`config.mk`:
```
export PLATFORM = asap7
export DESIGN_NAME = mul_sequencer
export DESIGN_NICKNAME = d
export VERILOG_FILES = /design/src/rtl/mul_sequencer.sv
export SDC_FILE = /design/constraint.sdc
export NUM_CORES = 1
export LEC_CHECK = 0
export BUFFER_PORTS_ARGS = -buffer_cell BUFx2_ASAP7_75t_R
export CAP_MARGIN = 40
export CORE_MARGIN = 1.5
export CORE_UTILIZATION = 31
export CORNER = BC
export CTS_CLUSTER_DIAMETER = 20
export DETAILED_ROUTE_END_ITERATION = 12
export MAX_ROUTING_LAYER = M5
export SETUP_SLACK_MARGIN = 20.0
export SYNTH_ARGS = -nofsm -noshare
export SYNTH_HDL_FRONTEND = slang
export SYNTH_SLANG_ARGS = --single-unit
```
`constraint.sdc`:
```
# times in ps, capacitances in fF
create_clock -name clk -period 640 [get_ports clk]
set_clock_uncertainty 5 [all_clocks]
set_input_delay 64 -clock clk [delete_from_list [all_inputs] [get_ports clk]]
set_output_delay 64 -clock clk [all_outputs]
set_load 5 [all_outputs]
```
`src/rtl/mul_sequencer.sv`:
```
// Multi-cycle shift-add multiplier sequencer for the EX-stage MUL path; freezes the pipeline while iterating.
// Optional build macro MUL_EARLY_TERM_EN: finish as soon as the remaining multiplier bits are all zero.
`timescale 1ns/1ps

module mul_sequencer #(
    parameter int WIDTH     = 32,
    parameter int STEP_BITS = 1
) (
    input  logic             clk,
    input  logic             reset,
    input  logic             start,
    input  logic             abort,
    input  logic [WIDTH-1:0] operand_a,
    input  logic [WIDTH-1:0] operand_b,
    output logic [WIDTH-1:0] result,
    output logic             done,
    output logic             stall,
    output logic             busy
);

    localparam int STEPS = WIDTH / STEP_BITS;
    localparam int CNT_W = $clog2(STEPS + 1);

    typedef enum logic [1:0] {IDLE, RUN, DONE} state_t;

    state_t           state, state_next;
    logic [WIDTH-1:0] mcand, mplier, acc;
    logic [WIDTH-1:0] partial, acc_step, mplier_shift;
    logic [CNT_W-1:0] cnt;
    logic             last_step;

    // Partial product of one multiplier digit: sum of the shifted multiplicand per set bit.
    always_comb begin
        partial = '0;
        for (int i = 0; i < STEP_BITS; i++) begin
            if (mplier[i]) partial = partial + (mcand << i);
        end
    end

    assign acc_step     = acc + partial;
    assign mplier_shift = mplier >> STEP_BITS;

`ifdef MUL_EARLY_TERM_EN
    assign last_step = (cnt == CNT_W'(1)) || (mplier_shift == '0);
`else
    assign last_step = (cnt == CNT_W'(1));
`endif

    always_comb begin
        // NOTE: every output of this block gets a default first so no latch is inferred.
        state_next = state;
        stall      = 1'b0;
        case (state)
            IDLE: begin
                if (start && !abort) begin
                    state_next = RUN;
                    stall      = 1'b1;
                end
            end
            RUN: begin
                stall = 1'b1;
                if (abort)          state_next = IDLE;
                else if (last_step) state_next = DONE;
            end
            DONE:    state_next = IDLE;
            default: state_next = IDLE;
        endcase
    end

    assign done = (state == DONE);
    assign busy = (state != IDLE);

    // Result is only written on the final step, so an aborted run leaves the previous product visible.
    always_ff @(posedge clk) begin
        if (reset) begin
            state  <= IDLE;
            mcand  <= '0;
            mplier <= '0;
            acc    <= '0;
            cnt    <= '0;
            result <= '0;
        end else begin
            state <= state_next;
            case (state)
                IDLE: begin
                    if (start && !abort) begin
                        mcand  <= operand_a;
                        mplier <= operand_b;
                        acc    <= '0;
                        cnt    <= CNT_W'(STEPS);
                    end
                end
                RUN: begin
                    if (!abort) begin
                        acc    <= acc_step;
                        mcand  <= mcand << STEP_BITS;
                        mplier <= mplier_shift;
                        cnt    <= cnt - CNT_W'(1);
                        if (last_step) result <= acc_step;
                    end
                end
                default: ;
            endcase
        end
    end

endmodule

```
; ---- Word-level counts from Yosys, hierarchy flattened
; Index checks and enable logic that the tools add are counted.
[word_totals]
regBits = 136
input_bits = 68
out_inout_bits = 35
wordCells = 42
[classes]
addsub = 2
eq_ne = 6
mux = 19
n_bitwise = 1
reduce_logical = 8
[op_table]
columns = operator, n
row1 = 32-bit 2-to-1 mux, 7
row2 = 32-bit case mux with 2 select lines, 3
row3 = 32-bit adder, 1
row4 = 6-bit 2-to-1 mux, 2
row5 = 6-bit case mux with 2 select lines, 1
row6 = 6-bit by 1-bit equality test with 1-bit output (second input constant), 1
row7 = 2-bit 2-to-1 mux, 3
row8 = 3-bit AND reduction, 2
row9 = 6-bit by 1-bit subtractor with 6-bit output (second input constant), 1
row10 = 2-bit != test (second input constant), 2
row11 = 2-bit case mux with 2 select lines, 1
row12 = 2-bit nonzero test, 2
row13 = 3-bit != test (second input constant), 1
row14 = 2-bit by 1-bit equality test with 1-bit output (second input constant), 1
row15 = 2-bit equality test (second input constant), 1
row16 = 2-bit logical NOT, 1
row17 = 1-bit case mux with 2 select lines, 1
row18 = 2-bit AND reduction, 1
row19 = 1-bit logical AND, 1
row20 = 1-bit logical NOT, 1
row21 = 1-bit 2-to-1 mux, 1
row22 = 1-bit NOT, 1

; ---- Longest topological paths before layout
; Gate-level depths: netlist of run 1.
[logic_depth]
ltp_word = 4
depth_mapped = 15
depth_no_buf = 10

; ---- Least setup slack after synthesis of run 1
; No wires, ideal clock.
[synth_path]
kind = flip-flop to flip-flop
from = register mplier[0]
to = register acc[24]
setup_time_ps = 15.1
t_arrival_ps = 377.2
required_ps = 619.9
setup_slack_ps = 242.6
path_stages_with_launch = 16
path_buffers = 5
period_less_slack_ps = 397.4
cell_sequence = DFFHQNx1 > BUFx6f > BUFx12f > BUFx4f > BUFx2 > BUFx2 > OR3x1 > FAx1 > INVx1 > OR4x1 > OA21x2 > AO32x1 > AO211x2 > NAND2x2 > AND4x1 > OA31x2
[synth_via]
elab_chain_cells = 4
[synth_lines]
columns = item, line
row1 = "start, declared", 27  ; logic [WIDTH-1:0] mcand, mplier, acc;
row2 = "start signal, assigned", 88  ; mplier <= operand_b;
row3 = "start signal, assigned", 97  ; mplier <= mplier_shift;
row4 = 32-bit 2-to-1 mux, 36  ; if (mplier[i]) partial = partial + (mcand << i);
row5 = 32-bit adder, 40  ; assign acc_step = acc + partial;
row6 = 32-bit 2-to-1 mux, 94  ; if (!abort) begin
row7 = 32-bit case mux with 2 select lines, 84  ; case (state)
row8 = "end signal, assigned", 95  ; acc <= acc_step;
row9 = "end, declared", 27
; No other way between the ends. The select of a mux whose other input is x is not followed.
; A chain may end at the register's enable or synchronous reset.

; ---- Final worst setup path of run 1
[layout_path]
from = register mplier[0]
to = register result[27]
[layout_via]
elab_chain_cells = 2
[layout_lines]
columns = item, line
row1 = 32-bit 2-to-1 mux, 36
row2 = 32-bit adder, 40
row3 = "end signal, assigned", 99  ; if (last_step) result <= acc_step;
row4 = "end, declared", 15  ; output logic [WIDTH-1:0] result,
; No other way between the ends.

==> flow_summary.json, run 1 <==
{
  "insertion_delay_ps": 72,
  "pwr-share-comb_pct": 9.2,
  "cts_tree": "built",
  "grt_max_degree": 63,
  "worstSetupEndpointType": "register",
  "io_pins": 103,
  "worst_ep_required_time_ps": 688,
  "setup_viol": 0,
  "dp_slack_ps": 202,
  "final_cell_area_um2": 166,
  "synthTopCellsByArea": "DFFHQNx1, OA21x2, XNOR2x2, AO22x1, BUFx2",
  "p_leak_nw": 111,
  "port-buffer-count": 102,
  "routed_wl_um": 3860,
  "fp.dieArea_um2": 637,
  "max_clock_freq_ghz": 2.22,
  "start_util_pct": 31.6,
  "p_seq_share_pct": 37.5,
  "sw_frac_of_total_pct": 24.9,
  "cts_buffers": 17,
  "fin_tns_setup_ps": 0,
  "avgViaCountPerCell": 8.14,
  "power_density_nw_per_um2": 5660,
  "reg2reg_from": "mplier[0]",
  "cts_buffer_depth": 2,
  "holdBufCountCts": 0,
  "dr_total_vias": 11700,
  "ys.flop_type": "DFFHQNx1",
  "fin_ws_ps": 189,
  "drv_slew": 0,
  "overflow": 0,
  "post_cts_resized": 0,
  "async_flop_share_pct": 0,
  "worstHoldStart": "operand_b[31]",
  "rows": 81,
  "status": "finished, final reports clean",
  "crit_start": "mplier[0]",
  "hold_ws_ps": 12.2,
  "arrival_ps": 499,
  "drc": 0,
  "die_h_um": 25.2,
  "maxSlewHeadroom_pct": 44.0,
  "syn_to_final_growth_pct": 8.59,
  "synth_cell_types": 48,
  "cap_viol_max_count": 0,
  "power_frac_clock_pct": 53.4,
  "syn_nets": 1319,
  "crit_type": "reg2reg",
  "p_int_mw": 0.708,
  "netlist_instances": 1250,
  "clkTransAtPathRegs_ps": 11,
  "dpl-instance-area_um2": 158,
  "synth.avg_cell_area_um2": 0.123,
  "ys_warn_count": 1,
  "drtIter0Drc": 276,
  "p_sw_mw": 0.234,
  "cts.sinks": 136,
  "ys_ff_latch": 136,
  "path_max_fanout": 51,
  "power.total_mw": 0.942,
  "worstSetupStartpointType": "register",
  "dr.pass1.iters": 5,
  "post_cts.repair.setup_buffers": 0,
  "worstMarginPinSlew_ps": 179,
  "ctsHtreeMaxLevel": 4,
  "ys_seq_area_share_pct": 25.9,
  "chipWidth_um": 25.2,
  "antenna_cells": 0,
  "grt_pass1_vias": 10400,
  "rsz0062_at_grt": "false",
  "ctsRootBufferMaster": "BUFx8",
  "peakVddDrop_v": 0.00344,
  "place_congestion": 0.671,
  "finalCritPeriodShare_pct": 70.5,
  "wl_per_cell_um": 2.68,
  "ant_nets": 0,
  "core_um2": 485,
  "synth_area_um2": 153,
  "yosysTopAreaCell": "DFFHQNx1",
  "nets": 1338,
  "track_usage_pct": 9.30,
  "finalHoldViolCount": 0,
  "synth_top_area_share_pct": 25.9,
  "hp-class": "in2reg",
  "fin_crit_ps": 451,
  "drive_above_1_share_pct": 36.7,
  "dp_hpwl_um": 2790,
  "grt_pass1_wl_um": 5830
}
[layer usage]
metal / share of wire (%) / up-vias / GRT usage, % / wire length [um]
M4: 8.2 / 103 / 2.12 / 315
M5: 3.2 / 0 / 1.82 / 123
M6: 0 / 0 / - / 0
M3: 49 / 642 / 14.4 / 1880
M7: 0 / - / - / 0
M2: 40 / 6518 / 16.4 / 1540
M1: - / 4477 / - / -
[cell families (layout without fill, tap and decap cells)]
family	Yosys count	after routing	share of synthesized area, %
xor gates and xnor gates	69	69	7.30
adders and majority gates	16	16	1.42
buffers and inverters	245	276	9.61
AOI/OAI and AO/OA	360	360	29.6
DFF	136	136	25.9
and+or+nand+nor	424	424	26.2
[path summary, 6_finish.rpt]
check | to | slack [ps] | cells after the start
setup / recovery | result[27] | 189 | 8
hold / removal | mplier[31] | 12 | 3
setup reg to reg | result[27] | 189 | 8
hold reg to reg | mplier[26] | 38 | 3
[sequential cells by signal, indices dropped and copies added (netlist names)]
name and cells:
result 32, state 2, mplier 32, mcand 32, acc 32, cnt 6
[final cells by class]
class                           count  area [um2]
Inverter                          131        5.74
Fill cell                        2330         319
Tap cell                          162        4.72
Sequential cell                   136        39.7
Multi-Input combinational cell    869        98.9
Clock inverter                      8        1.04
Clock buffer                       23        7.09
Timing Repair Buffer              114        9.27
[worst max-delay path, cell delays in order (launching register included)]
cell	delay, ps
DFFHQNx2	109
INVx1	96
AND5x1	47
OR4x1	32
AOI22x1	12
AO221x1	42
OA21x2	32
AND5x1	31
OR3x1	12
[cell usage after synthesis (27+ instances only)]
cell      count
AND2x2       38
AO22x1       60
INVx1       131
NOR2x1       71
AND4x1       27
OA21x2       88
NAND2x1      46
AOI21x1      27
DFFHQNx1    136
OR2x2        41
AND3x1       78
XNOR2x2      56
OR4x1        27
OR3x1        55
OA211x2      37
BUFx2        97
AO21x1       37
[per-stage QoR]
stage	utilization [%]	instances
finish	34.3	1443
floorplan	-	1250
detailed placement	32.5	1410
global placement	32.4	1408
CTS	34.2	1441
global route	34.3	1443
[power groups by stage]
stage | Sequential [mW] | Clock [mW] | Combinational [mW]
after CTS | 0.353 | 0.505 | 0.0863
after global placement | 0.362 | 0 | 0.0843
after detailed placement | 0.362 | 0 | 0.0861
final | 0.353 | 0.503 | 0.0864
after floorplan | 0.352 | 0 | 0.0822
after global routing | 0.354 | 0.517 | 0.0908
[placed cells by master (no fill, tap or decap), types with 3 or more instances in the layout]
cell      instances
AND2x2           38
AND3x1           78
AND4x1           27
AND5x1            8
AO211x2           8
AO21x1           37
AO221x1          11
AO22x1           60
AO31x2            5
AO32x1           16
AO33x2            6
AOI211x1         21
AOI21x1          27
BUFx16f          17
BUFx2           102
BUFx24            3
BUFx3             7
DFFHQNx1        135
INVx1           130
INVx5             4
MAJx2            15
NAND2x1          46
NAND3x1           8
NOR2x1           71
NOR3x1           11
OA211x2          37
OA21x2           88
OA22x2            5
OA31x2            8
OA33x2            3
OAI21x1          12
OAI22x1          10
OR2x2            41
OR3x1            54
OR4x1            27
OR5x1            11
XNOR2x1           7
XNOR2x2          56
XOR2x2            5
Power figures use the tool's default switching activity.
==> run 2, diff against run 1 <==
- clock period: 640 -> 470 ps (I/O delays scaled with it)
==> flow_summary.json, run 2 (synthesis gave the netlist of run 1 again) <==
{
  "crit_path_max_incr_delay_ps": 52,
  "ctsHtreeMaxLevel": 4,
  "antenna_cells": 0,
  "final_common_cell": "DFFHQNx1",
  "dp_hpwl_um": 2760,
  "start_util_pct": 31.6,
  "power_density_nw_per_um2": 7630,
  "drv_slew": 0,
  "worstMarginPinSlew_ps": 199,
  "final_util_pct": 34.5,
  "track_usage_pct": 9.25,
  "path_cells": "BUFx6f -> BUFx16f -> OR5x1 -> OA211x2 -> OR2x2 -> AO221x1 -> OA21x2 -> AND5x1 -> OR3x1",
  "routed_wl_um": 3820,
  "ant_nets": 0,
  "post_cts_resized": 0,
  "cts.sinks": 136,
  "insertion_delay_ps": 63,
  "overflow": 0,
  "fin_crit_ps": 379,
  "arrival_ps": 429,
  "chipWidth_um": 25.2,
  "nets": 1340,
  "dr.pass1.iters": 5,
  "hold_ws_ps": 5.02,
  "setup_viol": 0,
  "cts_buffer_depth": 2,
  "clkTransAtPathRegs_ps": 12,
  "rows": 81,
  "status": "finished, final reports clean",
  "port-buffer-count": 102,
  "fp.dieArea_um2": 637,
  "final_cell_mix": "DFFHQNx1, INVx1, BUFx2",
  "p_leak_nw": 111,
  "wl_per_cell_um": 2.64,
  "hp-class": "in2reg",
  "syn_to_final_growth_pct": 9.19,
  "core_um2": 485,
  "grt_pass1_wl_um": 5770,
  "cap_viol_max_count": 0,
  "drc": 0,
  "holdBufCountCts": 0,
  "die_h_um": 25.2,
  "path_max_fanout": 82,
  "crit_path_top_delay_cell": "OR5x1",
  "grt_pass1_vias": 10400,
  "place_congestion": 0.658,
  "cts_buffers": 17,
  "finalCritPeriodShare_pct": 80.6,
  "crit_type": "reg2reg",
  "maxSlewHeadroom_pct": 37.7,
  "worstSetupEndpointType": "register",
  "n_fill_cell": 2296,
  "worst_ep_required_time_ps": 520,
  "post_cts.repair.setup_buffers": 0,
  "drive_above_1_share_pct": 36.8,
  "dr_total_vias": 11600,
  "drtIter0Drc": 217,
  "cts_tree": "built",
  "fin_tns_setup_ps": 0,
  "power.total_mw": 1.28,
  "avgViaCountPerCell": 8.04,
  "grt_max_degree": 109,
  "peakVddDrop_v": 0.00318,
  "worstSetupStartpointType": "register",
  "max_clock_freq_ghz": 2.64,
  "finalHoldViolCount": 0,
  "io_pins": 103,
  "rsz0062_at_grt": "false",
  "ctsRootBufferMaster": "BUFx8"
}
-- run 2: changes by cell type in the layout (fill, tap and decap cells not counted), sizes merged --
cell     before  now
BUF         137  138
INV         138  136
CKINVDC       1    5
-- run 2: where the power goes --
group / total [mW] / internal [mW] / switching [mW]
sequential: 0.478 / 0.457 / 0.0206
clock: 0.679 / 0.436 / 0.243
combinational: 0.121 / 0.0541 / 0.0665
-- run 2: path summary, 6_finish.rpt --
check / startpoint / to / slack [ps] / cells past startpoint
setup / recovery: mplier[0] / result[27] / 91 / 9
hold / removal: operand_b[31] / mplier[31] / 5 / 3
setup reg to reg: mplier[0] / result[27] / 91 / 9
hold reg to reg: result[12] / result[12] / 37 / 1
-- run 2: stage by stage --
| stage | setup WS [ps] | cells | area, um2 |
|---|---|---|---|
| floorplan | 72.6 | 1250 | 153 |
| global placement | 127 | 1411 | 157 |
| detailed placement | 122 | 1412 | 158 |
| CTS | 122 | 1444 | 167 |
| global route | 106 | 1446 | 167 |
| finish | 91.4 | 1446 | 167 |
-- run 2: area by class of cell --
class	instances	area (um2)	share of cell area, %
clock buffers	22	6.81	4.07
repair buffers	116	9.36	5.59
inverters	131	5.74	3.43
multi-input cells	869	98.9	59.1
flip-flops and latches	136	39.7	23.7
clock inverters	10	2.14	1.28
well taps	162	4.72	2.82
-- run 2: worst max-delay path, delay by kind of cell, from the launching register on --
kind | cells | cell delay [ps]
and+or+nand+nor | 4 | 110
AOI/OAI and AO/OA | 3 | 107
buffers and inverters | 2 | 51
DFF | 1 | 50
-- run 2: routing by layer --
metal	global-route usage, %	part of all wire (%)	wire [um]	vias up
M6	-	0	0	0
M2	16.4	41	1550	6424
M5	1.69	2.6	101	0
M4	2.29	8.4	321	94
M3	14.2	48	1850	621
M1	-	-	-	4487
M7	-	0	0	-
